===== src/rtl/serial_adder_pkg.sv =====
// Shared constants for the bit-serial adder: FSM encodings, default width, counter sizing.
// Latency: n/a (package only).
// Backpressure: n/a (package only).
package serial_adder_pkg;

  localparam int unsigned SA_DEFAULT_WIDTH = 8;

  typedef enum logic [1:0] {
    ST_IDLE = 2'b00,
    ST_RUN  = 2'b01,
    ST_DONE = 2'b10
  } state_e;

  // Bit counter must hold the value WIDTH without wrapping.
  function automatic int unsigned sa_cnt_width(input int unsigned width);
    return $clog2(width) + 1;
  endfunction

endpackage


===== src/rtl/serial_adder_full_adder.sv =====
// One-bit full adder cell used by the serial datapath.
// Latency: purely combinational.
// Backpressure: none.
module Full_Adder (
  input  logic A,
  input  logic B,
  input  logic Cin,
  output logic S,
  output logic Cout
);

  assign S    = A ^ B ^ Cin;
  assign Cout = (A & B) | (Cin & (A ^ B));

endmodule


===== src/rtl/serial_adder.sv =====
// Bit-serial adder: sum = a + b + cin, one bit per clock through a single full-adder cell.
// Latency: WIDTH cycles from the start-accepting edge to the edge that raises done.
// Backpressure: start is ignored while busy; accepted again in the done cycle (no bubble).
// Optional macro SERIAL_ADDER_OVF_EN adds a registered two's-complement overflow output ovf.
module serial_adder
  import serial_adder_pkg::*;
#(
  parameter int WIDTH = SA_DEFAULT_WIDTH
) (
  input  logic             clk,
  input  logic             rst_n,
  input  logic             start,
  input  logic [WIDTH-1:0] a,
  input  logic [WIDTH-1:0] b,
  input  logic             cin,
  output logic             busy,
  output logic             done,
  output logic [WIDTH-1:0] sum,
  output logic             cout
`ifdef SERIAL_ADDER_OVF_EN
  ,
  output logic             ovf
`endif
);

  localparam int unsigned   CW       = sa_cnt_width(WIDTH);
  localparam logic [CW-1:0] LAST_BIT = CW'(WIDTH - 1);

  state_e           state_q, state_d;
  logic [WIDTH-1:0] a_sh_q, a_sh_d;
  logic [WIDTH-1:0] b_sh_q, b_sh_d;
  logic [WIDTH-1:0] res_q, res_d;
  logic [WIDTH-1:0] sum_q, sum_d;
  logic             carry_q, carry_d;
  logic             cout_q, cout_d;
  logic [CW-1:0]    cnt_q, cnt_d;
`ifdef SERIAL_ADDER_OVF_EN
  logic             ovf_q, ovf_d;
`endif

  logic fa_s;
  logic fa_co;
  logic accept;
  logic last_bit;

  // A new operation may start from IDLE or directly out of DONE.
  assign accept   = start && (state_q != ST_RUN);
  assign last_bit = (state_q == ST_RUN) && (cnt_q == LAST_BIT);

  Full_Adder u_fa (
    .A    (a_sh_q[0]),
    .B    (b_sh_q[0]),
    .Cin  (carry_q),
    .S    (fa_s),
    .Cout (fa_co)
  );

  // State register.
  always_ff @(posedge clk or negedge rst_n) begin
    if (!rst_n) begin
      state_q <= ST_IDLE;
    end else begin
      state_q <= state_d;
    end
  end

  // Next-state logic: RUN lasts exactly WIDTH cycles, DONE lasts one.
  always_comb begin
    state_d = state_q;
    case (state_q)
      ST_IDLE: if (start) state_d = ST_RUN;
      ST_RUN:  if (cnt_q == LAST_BIT) state_d = ST_DONE;
      ST_DONE: state_d = start ? ST_RUN : ST_IDLE;
      default: state_d = ST_IDLE;
    endcase
  end

  // FSM outputs decoded from the current state only.
  always_comb begin
    busy = 1'b0;
    done = 1'b0;
    case (state_q)
      ST_RUN:  busy = 1'b1;
      ST_DONE: done = 1'b1;
      default: begin
        busy = 1'b0;
        done = 1'b0;
      end
    endcase
  end

  // Datapath next-state: load on accept, one bit per RUN cycle, publish on the last bit.
  always_comb begin
    a_sh_d  = a_sh_q;
    b_sh_d  = b_sh_q;
    res_d   = res_q;
    carry_d = carry_q;
    cnt_d   = cnt_q;
    sum_d   = sum_q;
    cout_d  = cout_q;
`ifdef SERIAL_ADDER_OVF_EN
    ovf_d   = ovf_q;
`endif
    if (accept) begin
      a_sh_d  = a;
      b_sh_d  = b;
      carry_d = cin;
      cnt_d   = '0;
      res_d   = '0;
    end else if (state_q == ST_RUN) begin
      a_sh_d  = a_sh_q >> 1;
      b_sh_d  = b_sh_q >> 1;
      res_d   = {fa_s, res_q[WIDTH-1:1]};
      carry_d = fa_co;
      cnt_d   = cnt_q + CW'(1);
      // The final bit is folded straight into sum so partial results never show.
      if (last_bit) begin
        sum_d  = {fa_s, res_q[WIDTH-1:1]};
        cout_d = fa_co;
`ifdef SERIAL_ADDER_OVF_EN
        // carry_q here is the carry into the MSB cell.
        ovf_d  = carry_q ^ fa_co;
`endif
      end
    end
  end

  // Datapath registers, all cleared asynchronously.
  always_ff @(posedge clk or negedge rst_n) begin
    if (!rst_n) begin
      a_sh_q  <= '0;
      b_sh_q  <= '0;
      res_q   <= '0;
      carry_q <= 1'b0;
      cnt_q   <= '0;
      sum_q   <= '0;
      cout_q  <= 1'b0;
`ifdef SERIAL_ADDER_OVF_EN
      ovf_q   <= 1'b0;
`endif
    end else begin
      a_sh_q  <= a_sh_d;
      b_sh_q  <= b_sh_d;
      res_q   <= res_d;
      carry_q <= carry_d;
      cnt_q   <= cnt_d;
      sum_q   <= sum_d;
      cout_q  <= cout_d;
`ifdef SERIAL_ADDER_OVF_EN
      ovf_q   <= ovf_d;
`endif
    end
  end

  assign sum  = sum_q;
  assign cout = cout_q;
`ifdef SERIAL_ADDER_OVF_EN
  assign ovf  = ovf_q;
`endif

endmodule


===== config.mk =====
export PLATFORM = asap7
export DESIGN_NAME = serial_adder
export DESIGN_NICKNAME = d
export VERILOG_FILES = /design/src/rtl/serial_adder_pkg.sv /design/src/rtl/serial_adder_full_adder.sv /design/src/rtl/serial_adder.sv
export SDC_FILE = /design/constraint.sdc
export NUM_CORES = 1
export LEC_CHECK = 0
export BUFFER_PORTS_ARGS = -buffer_cell BUFx3_ASAP7_75t_R
export CAP_MARGIN = 20
export CORE_MARGIN = 1.2
export CORE_UTILIZATION = 35
export CORNER = BC
export CTS_CLUSTER_SIZE = 20
export DETAILED_ROUTE_END_ITERATION = 10
export GPL_ROUTABILITY_DRIVEN = 1
export MAX_ROUTING_LAYER = M5
export RECOVER_POWER = 100
export SLEW_MARGIN = 5
export SYNTH_ARGS = -nofsm -noshare
export SYNTH_HDL_FRONTEND = slang
export SYNTH_SLANG_ARGS = --single-unit

===== constraint.sdc =====
# times in ps, capacitances in fF
create_clock -name clk -period 330 [get_ports clk]
set_input_delay 49.5 -clock clk [delete_from_list [all_inputs] [get_ports clk]]
set_output_delay 49.5 -clock clk [all_outputs]
set_load 3 [all_outputs]

==> impl_metrics.env, run 1 <==
export IMPL_cp_data_arrival_time_ps=200
export IMPL_r2r_setup_slack_ps=104
export IMPL_ir_worst_vdd_v=0.00477
export IMPL_yosysWarningCount=1
export IMPL_netlist_cell_type_count=28
export IMPL_final_cell_mix="DFFASRHQNx1_ASAP7_75t_R, TIEHIx1_ASAP7_75t_R, INVx1_ASAP7_75t_R"
export IMPL_timing_max_cap_violations=0
export IMPL_overall_overflow_remaining_after_global_route=0
export IMPL_wirelength_um=517
export IMPL_initial_core_util=0.364
export IMPL_cell_with_the_largest_stage_delay_on_the_worst_path="DFFASRHQNx1_ASAP7_75t_R"
export IMPL_start_kind="flip-flop"
export IMPL_pre_cts_setup_slack_ps=123
export IMPL_drive_gt1_frac=0.295
export IMPL_reg2reg_depth=4
export IMPL_hold_vio_cnt_final=0
export IMPL_detail_route_antenna_nets=0
export IMPL_final_setup_tns_ps=0
export IMPL_finalPower_w=0.000896
export IMPL_rows=33
export IMPL_n_antenna_cell=0
export IMPL_power_leakage_nw=14.6
export IMPL_synth_register_bits=39
export IMPL_die_height_um=11.6
export IMPL_slowest_delay_ps=60
export IMPL_path_clk_slew_ps=26
export IMPL_timing_critical_path_fanout_max=36
export IMPL_dr_pass1_iters=4
export IMPL_htree_num_levels=2
export IMPL_avgViaCountPerCell=6.13
export IMPL_worstSetupEndpointType="output port"
export IMPL_timing_rr_start="state_q[0]"
export IMPL_outcome="finished clean"
export IMPL_timing_max_slew_rel_slack=0.573
export IMPL_worstSkewPairLatency_ps=39
export IMPL_post_syn_area_per_cell_um2=0.150
export IMPL_final_max_slew_viol_count=0
export IMPL_grt_usage=0.0643
export IMPL_num_nets_final=281
export IMPL_timing_final_crit_share=0.757
export IMPL_grt_setup_unrepaired="false"
export IMPL_cts_max_path_buffers=2
export IMPL_grt_pass1_vias=1805
export IMPL_detailedRoute_firstIterationViolations=67
export IMPL_detail_route_drc_violations=0
export IMPL_grt_max_degree=41
export IMPL_post_cts_resize_count=0
export IMPL_tritoncts="built"
export IMPL_gp_routability_congestion=0.559
export IMPL_cts_hold_bufs=0
export IMPL_period_minus_slack_ps=250
export IMPL_timing_hold_worst_class="input port to async pin"
export IMPL_design_portCount=31
export IMPL_numCtsBuffers=5
export IMPL_dieArea_um2=134
export IMPL_report_final_setup_viol=0
export IMPL_num_vias=2003
export IMPL_fin_ws_ps=80.2
export IMPL_routed_wire_length_per_instance_um=1.58
export IMPL_worstSetupPathType="flip-flop to output port"
export IMPL_detailed_place_hpwl_um=349
export IMPL_yosysSeqAreaShare=0.500
export IMPL_cts_repair_timing_setup_buffer_count=0
export IMPL_path_cells="INVx2 > NAND2x1 > INVx1 > BUFx2"
export IMPL_synth_cells=197
export IMPL_finClkSkew_ps=3.60
export IMPL_post_synth_instance_area_um2=29.6
export IMPL_portBuffers=30
export IMPL_areaGrowthSynthToFinish_pct=19.7
export IMPL_numClockSinks=39
export IMPL_cts_root_buf="BUFx2_ASAP7_75t_R"
export IMPL_timing_critical_path_required_ps=281
export IMPL_max_freq_ghz=4.00
export IMPL_worst_pin_slew_ps=137
export IMPL_grt_pass1_wl_um=869
export IMPL_coreArea_um2=81.3
export IMPL_fp_dieW_um=11.6
export IMPL_r2r_end="a_sh_q[7]"
export IMPL_cellPowerDensity_nw_per_um2=25300
## cells in the mapped netlist
master                    n  share of area
DFFASRHQNx1_ASAP7_75t_R  39           0.50
INVx1_ASAP7_75t_R        32          0.047
OA21x2_ASAP7_75t_R       17          0.059
NOR2x1_ASAP7_75t_R       16          0.047
AO221x1_ASAP7_75t_R      15          0.074
BUFx2_ASAP7_75t_R        13          0.032
AO21x1_ASAP7_75t_R       10          0.030
AND5x1_ASAP7_75t_R        8          0.032
AOI21x1_ASAP7_75t_R       8          0.032
OAI21x1_ASAP7_75t_R       8          0.032
OR2x2_ASAP7_75t_R         7          0.021
OA211x2_ASAP7_75t_R       4          0.016
NAND2x1_ASAP7_75t_R       3         0.0089
AND4x2_ASAP7_75t_R        2         0.0079
OR3x2_ASAP7_75t_R         2         0.0069
AND2x2_ASAP7_75t_R        1         0.0030
AND3x1_ASAP7_75t_R        1         0.0030
AO31x2_ASAP7_75t_R        1         0.0079
BUFx6f_ASAP7_75t_R        1         0.0049
FAx1_ASAP7_75t_R          1         0.0069
INVx2_ASAP7_75t_R         1         0.0020
INVx3_ASAP7_75t_R         1         0.0025
INVx8_ASAP7_75t_R         1         0.0049
NOR3x1_ASAP7_75t_R        1         0.0054
OA31x2_ASAP7_75t_R        1         0.0074
OR4x1_ASAP7_75t_R         1         0.0034
OR5x1_ASAP7_75t_R         1         0.0039
TIEHIx1_ASAP7_75t_R       1         0.0015
## cells by family (layout without fill, tap and decap cells)
logic type | count (synthesis) | count (layout) | share of synthesized area
compound gates | 64 | 64 | 0.256
buf+inv | 49 | 75 | 0.0936
simple gates | 43 | 43 | 0.142
flops | 39 | 39 | 0.500
fa+ha+maj | 1 | 1 | 0.00690
other cells | 1 | 39 | 0.00148
## sequential cells by signal, indices dropped and copies added (netlist names)
register  flops
a_sh_q        8
b_sh_q        8
carry_q       1
cnt_q         4
cout          1
res_q         7
state_q       2
sum           8
## metal layers
layer,wire [um],track usage,vias up
M5,12,0.0143,0
M7,0,-,-
M4,42,0.0191,16
M6,0,-,0
M2,215,0.117,1128
M3,246,0.0919,97
M1,-,-,762
## area by class of cell
cell class                      instances  area (um^2)
Multi-Input combinational cell        108         12.0
Inverter                               35         1.68
Tap cell                               66         1.92
Sequential cell                        39         14.8
Tie cell                               39         1.71
Timing Repair Buffer                   32         2.61
Fill cell                             436         45.9
Clock buffer                            8        0.744
## worst max path at each step
stage / from / endpoint / slack [ps] / cells after the start
2_1_floorplan: state_q[0] / busy / 139 / 4
3_3_place_gp: state_q[0] / b_sh_q[7] / 125 / 4
3_5_place_dp: state_q[0] / b_sh_q[7] / 123 / 4
4_1_cts: state_q[0] / busy / 82 / 4
5_1_grt: state_q[0] / busy / 69 / 4
6_report: state_q[0] / busy / 80 / 4
## where the power goes
part,switching (W),leakage (nW),internal (W)
registers,0.0000826,4.52,0.000306
clock network,0.0000569,0.533,0.0000485
logic,0.000199,9.58,0.000203
total,0.000338,14.6,0.000558
## worst max-delay path, delay by kind of cell, from the launching register on
family,cells,cell delay (ps)
AND/OR/NAND/NOR,1,26
flip-flops,1,60
buffers and inverters,3,68
## through the flow
step	utilization	hold WS, ps	std cells	instance area (um^2)
floorplan	-	32.6	235	31.2
global placement	0.429	39.3	319	34.9
detailed placement	0.429	39.7	319	34.9
CTS	0.438	19.4	327	35.6
global route	0.436	23.2	327	35.4
finish	0.436	26.0	327	35.4
(Power assumes the default switching activity.)
==> inputs of run 2 (changes only) <==
clock period = 245 ps   (was 330 ps; I/O delays follow)
==> impl_metrics.env, run 2 (synthesis results as in run 1) <==
export IMPL_timing_critical_path_fanout_max=10
export IMPL_cts_hold_bufs=0
export IMPL_dieArea_um2=134
export IMPL_critical_path_top_delay_family="flip-flops"
export IMPL_stdcell_count=328
export IMPL_post_cts_resize_count=0
export IMPL_worst_pin_slew_ps=131
export IMPL_crit_start="state_q[1]"
export IMPL_numClockSinks=39
export IMPL_worstSetupEndpointType="output port"
export IMPL_numCtsBuffers=5
export IMPL_rows=33
export IMPL_drive_gt1_frac=0.298
export IMPL_pre_cts_setup_slack_ps=48.0
export IMPL_timing_final_crit_share=0.950
export IMPL_m3RoutedLength_um=236
export IMPL_cts_root_buf="BUFx2_ASAP7_75t_R"
export IMPL_htree_num_levels=2
export IMPL_final_core_util=0.437
export IMPL_timing_hold_worst_class="input port to flip-flop"
export IMPL_period_minus_slack_ps=233
export IMPL_share_seq_of_total_power=0.433
export IMPL_grt_pass1_vias=1787
export IMPL_detailroute_wirelength_m4_um=42
export IMPL_grt_pass1_wl_um=860
export IMPL_cts_max_path_buffers=2
export IMPL_grt_max_degree=41
export IMPL_initial_core_util=0.364
export IMPL_slowest_delay_ps=71
export IMPL_timing_max_cap_violations=0
export IMPL_fin_ws_ps=12.3
export IMPL_worstSkewPairLatency_ps=39
export IMPL_internal_power_w=0.000758
export IMPL_gp_routability_congestion=0.577
export IMPL_report_final_setup_viol=0
export IMPL_combinationalPowerShare=0.448
export IMPL_tritoncts="built"
export IMPL_cp_data_arrival_time_ps=196
export IMPL_areaGrowthSynthToFinish_pct=20.2
export IMPL_die_height_um=11.6
export IMPL_hold_start="b[7]"
export IMPL_timing_rr_start="state_q[1]"
export IMPL_path_cells="NAND2x1 > INVx1 > BUFx3"
export IMPL_worstSetupPathType="flip-flop to output port"
export IMPL_fp_dieW_um=11.6
export IMPL_timing_critical_path_required_ps=208
export IMPL_fillerInstances=432
export IMPL_wirelength_um=525
export IMPL_routed_wire_length_per_instance_um=1.60
export IMPL_detail_route_drc_violations=0
export IMPL_timing_max_slew_rel_slack=0.589
export IMPL_dr_pass1_iters=4
export IMPL_design_portCount=31
export IMPL_detailed_place_hpwl_um=356
export IMPL_grt_setup_unrepaired="false"
export IMPL_ir_worst_vdd_v=0.00758
export IMPL_final_max_slew_viol_count=0
export IMPL_cell_with_the_largest_stage_delay_on_the_worst_path="DFFASRHQNx1_ASAP7_75t_R"
export IMPL_cp_buffers_inverters=2
export IMPL_cts_repair_timing_setup_buffer_count=0
export IMPL_finClkSkew_ps=3.04
export IMPL_portBuffers=30
export IMPL_max_freq_ghz=4.30
export IMPL_final_cell_mix="DFFASRHQNx1_ASAP7_75t_R, TIEHIx1_ASAP7_75t_R, INVx1_ASAP7_75t_R"
export IMPL_final_setup_tns_ps=0
export IMPL_num_vias=1970
export IMPL_outcome="finished clean"
export IMPL_n_antenna_cell=0
export IMPL_avgViaCountPerCell=6.01
export IMPL_detailedRoute_firstIterationViolations=95
export IMPL_netSwitchingPower_w=0.000457
export IMPL_cellPowerDensity_nw_per_um2=34200
export IMPL_power_leakage_nw=14.7
export IMPL_hold_vio_cnt_final=0
export IMPL_finalHoldWorstSlack_ps=14.0
export IMPL_cell_total_after_placement=320
export IMPL_start_kind="flip-flop"
export IMPL_detail_route_antenna_nets=0
export IMPL_coreArea_um2=81.3
export IMPL_net_switching_fraction_of_the_power=0.376
export IMPL_path_clk_slew_ps=24
export IMPL_overall_overflow_remaining_after_global_route=0
export IMPL_num_nets_final=282
export IMPL_wl_m2_um=233
export IMPL_clock_power_share=0.119
export IMPL_grt_usage=0.0639
-- run 2: changes by cell type in the layout (fill, tap and decap cells not counted), sizes merged --
cell | previous run | this run
BUF | 40 | 41
-- run 2: final cells by class --
| type | instances | area, um^2 | area share |
|---|---|---|---|
| clock buffers | 8 | 0.787 | 0.0221 |
| inverters | 35 | 1.68 | 0.0472 |
| multi-input cells | 108 | 12.0 | 0.337 |
| flip-flops and latches | 39 | 14.8 | 0.416 |
| well taps | 66 | 1.92 | 0.0541 |
| tie cells | 39 | 1.71 | 0.0480 |
| repair buffers | 33 | 2.70 | 0.0759 |
-- run 2: power groups by stage --
stage          Clock [W]  Combinational [W]  Sequential (W)
4_1_cts         0.000148           0.000569        0.000528
2_1_floorplan          0           0.000475        0.000517
5_1_grt         0.000155           0.000573        0.000537
3_5_place_dp           0           0.000568        0.000534
3_3_place_gp           0           0.000565        0.000535
6_report        0.000145           0.000544        0.000527
-- run 2: worst reg2reg max path, stage by stage (launching register included) --
cell and delay, ps:
DFFASRHQNx1_ASAP7_75t_R 71, NAND2x1_ASAP7_75t_R 55, BUFx2_ASAP7_75t_R 42, OA211x2_ASAP7_75t_R 30
-- run 2: path summary, 6_finish.rpt --
check | to | slack [ps] | cells after the start
max | busy | 12 | 3
min | b_sh_q[7] | 14 | 2
max reg2reg | a_sh_q[7] | 36 | 3
min reg2reg | res_q[2] | 39 | 1
max in group asynchronous | b_sh_q[6] | 200 | 1
min in group asynchronous | sum[0] | 17 | 1
-- run 2: stage by stage --
stage / area [um^2] / power, W
finish: 35.5 / 0.00122
global route: 35.5 / 0.00127
CTS: 35.8 / 0.00124
detailed placement: 35.0 / 0.00110
global placement: 35.0 / 0.00110
floorplan: 31.2 / 0.000992
-- run 2: metal layers --
metal,part of all wire,up-vias,GRT usage
M4,0.080,16,0.0200
M1,-,764,-
M2,0.44,1104,0.122
M6,0,0,-
M3,0.45,86,0.0867
M7,0,-,-
M5,0.023,0,0.0137
==> inputs of run 3 (changes only) <==
RECOVER_POWER = 25   (was 100)
==> impl_metrics.env, run 3 (synthesis results as in run 1) <==
export IMPL_cts_repair_timing_setup_buffer_count=0
export IMPL_cellPowerDensity_nw_per_um2=34500
export IMPL_htree_num_levels=2
export IMPL_path_clk_slew_ps=24
export IMPL_numCtsBuffers=5
export IMPL_final_max_slew_viol_count=0
export IMPL_cts_hold_bufs=0
export IMPL_final_core_util=0.440
export IMPL_r2r_setup_slack_ps=46
export IMPL_timing_critical_path_required_ps=208
export IMPL_grt_pass1_wl_um=860
export IMPL_r2r_end="cout"
export IMPL_fp_dieW_um=11.6
export IMPL_num_nets_final=282
export IMPL_final_cell_mix="DFFASRHQNx1_ASAP7_75t_R, TIEHIx1_ASAP7_75t_R, INVx1_ASAP7_75t_R"
export IMPL_ir_worst_vdd_v=0.00765
export IMPL_pre_cts_setup_slack_ps=48.0
export IMPL_routed_wire_length_per_instance_um=1.59
export IMPL_grt_usage=0.0639
export IMPL_drive_gt1_frac=0.302
export IMPL_wirelength_um=523
export IMPL_timing_rr_start="cnt_q[0]"
export IMPL_dieArea_um2=134
export IMPL_cts_root_buf="BUFx2_ASAP7_75t_R"
export IMPL_worstSkewPairLatency_ps=39
export IMPL_power_leakage_nw=15.1
export IMPL_reg2reg_depth=4
export IMPL_finClkSkew_ps=3.17
export IMPL_grt_max_degree=41
export IMPL_postPlaceCellArea_um2=35.0
export IMPL_initial_core_util=0.364
export IMPL_avgViaCountPerCell=6.09
export IMPL_worst_pin_slew_ps=130
export IMPL_final_setup_tns_ps=0
export IMPL_netSwitchingPower_w=0.000460
export IMPL_report_final_setup_viol=0
export IMPL_numClockSinks=39
export IMPL_overall_overflow_remaining_after_global_route=0
export IMPL_rows=33
export IMPL_gp_routability_congestion=0.577
export IMPL_combinationalPowerShare=0.456
export IMPL_grt_setup_unrepaired="false"
export IMPL_coreArea_um2=81.3
export IMPL_fillerInstances=430
export IMPL_period_minus_slack_ps=234
export IMPL_design_portCount=31
export IMPL_start_kind="flip-flop"
export IMPL_worstSetupPathType="flip-flop to output port"
export IMPL_hold_vio_cnt_final=0
export IMPL_detail_route_antenna_nets=0
export IMPL_num_vias=1998
export IMPL_die_height_um=11.6
export IMPL_dr_pass1_iters=4
export IMPL_net_switching_fraction_of_the_power=0.372
export IMPL_cell_total_after_placement=320
export IMPL_cts_max_path_buffers=2
export IMPL_timing_max_slew_rel_slack=0.593
export IMPL_areaGrowthSynthToFinish_pct=21.0
export IMPL_stdcell_count=328
export IMPL_cp_data_arrival_time_ps=197
export IMPL_worstHoldPathCells=2
export IMPL_grt_pass1_vias=1787
export IMPL_timing_hold_worst_class="input port to flip-flop"
export IMPL_worstSetupEndpointType="output port"
export IMPL_portBuffers=30
export IMPL_min_delay_worst_endpoint="b_sh_q[7]"
export IMPL_post_cts_resize_count=0
export IMPL_n_antenna_cell=0
export IMPL_clock_power_share=0.118
export IMPL_timing_critical_path_fanout_max=10
export IMPL_tritoncts="built"
export IMPL_internal_power_w=0.000776
export IMPL_timing_max_cap_violations=0
export IMPL_max_freq_ghz=4.27
export IMPL_outcome="finished clean"
export IMPL_share_seq_of_total_power=0.426
export IMPL_detailed_place_hpwl_um=356
export IMPL_hold_start="b[7]"
export IMPL_fin_ws_ps=11.0
export IMPL_fin_area_um2=35.8
export IMPL_timing_final_crit_share=0.955
export IMPL_detail_route_drc_violations=0
export IMPL_detailedRoute_firstIterationViolations=75
[run 3: per-stage QoR]
step                hold slack (ps)  power (W)
floorplan                      19.8   0.000992
detailed placement             39.7    0.00110
CTS                            7.36    0.00124
global route                   11.5    0.00129
global placement               39.4    0.00110
finish                         14.1    0.00124
[run 3: power groups by stage]
stage	combinational, W	clock (W)	sequential [W]
global route	0.000593	0.000155	0.000537
detailed placement	0.000568	0	0.000534
finish	0.000564	0.000145	0.000527
global placement	0.000565	0	0.000535
floorplan	0.000475	0	0.000517
CTS	0.000569	0.000148	0.000528
[run 3: area by class of cell]
cell class / count / area [um^2] / area share
Timing Repair Buffer: 33 / 2.93 / 0.0819
Multi-Input combinational cell: 108 / 12.0 / 0.335
Clock buffer: 8 / 0.787 / 0.0220
Tap cell: 66 / 1.92 / 0.0538
Sequential cell: 39 / 14.8 / 0.413
Tie cell: 39 / 1.71 / 0.0477
Inverter: 35 / 1.68 / 0.0468
[run 3: worst max path at each step]
stage	startpoint	endpoint	slack, ps
6_report	state_q[1]	busy	11
5_1_grt	state_q[1]	busy	0.04
4_1_cts	state_q[1]	busy	8
3_5_place_dp	cnt_q[0]	cout	48
3_3_place_gp	cnt_q[0]	cout	50
2_1_floorplan	state_q[0]	busy	67
[run 3: critical path, stage by stage (launching register included)]
cell and delay (ps):
DFFASRHQNx1_ASAP7_75t_R 71, NAND2x1_ASAP7_75t_R 55, INVx1_ASAP7_75t_R 12, BUFx3_ASAP7_75t_R 18
[run 3: per-layer routing]
| layer | global-route usage | vias to the layer above | wire length [um] |
|---|---|---|---|
| M6 | - | 0 | 0 |
| M2 | 0.122 | 1123 | 232 |
| M3 | 0.0867 | 96 | 236 |
| M5 | 0.0137 | 0 | 12 |
| M4 | 0.0200 | 15 | 42 |
| M7 | - | - | 0 |
| M1 | - | 764 | - |
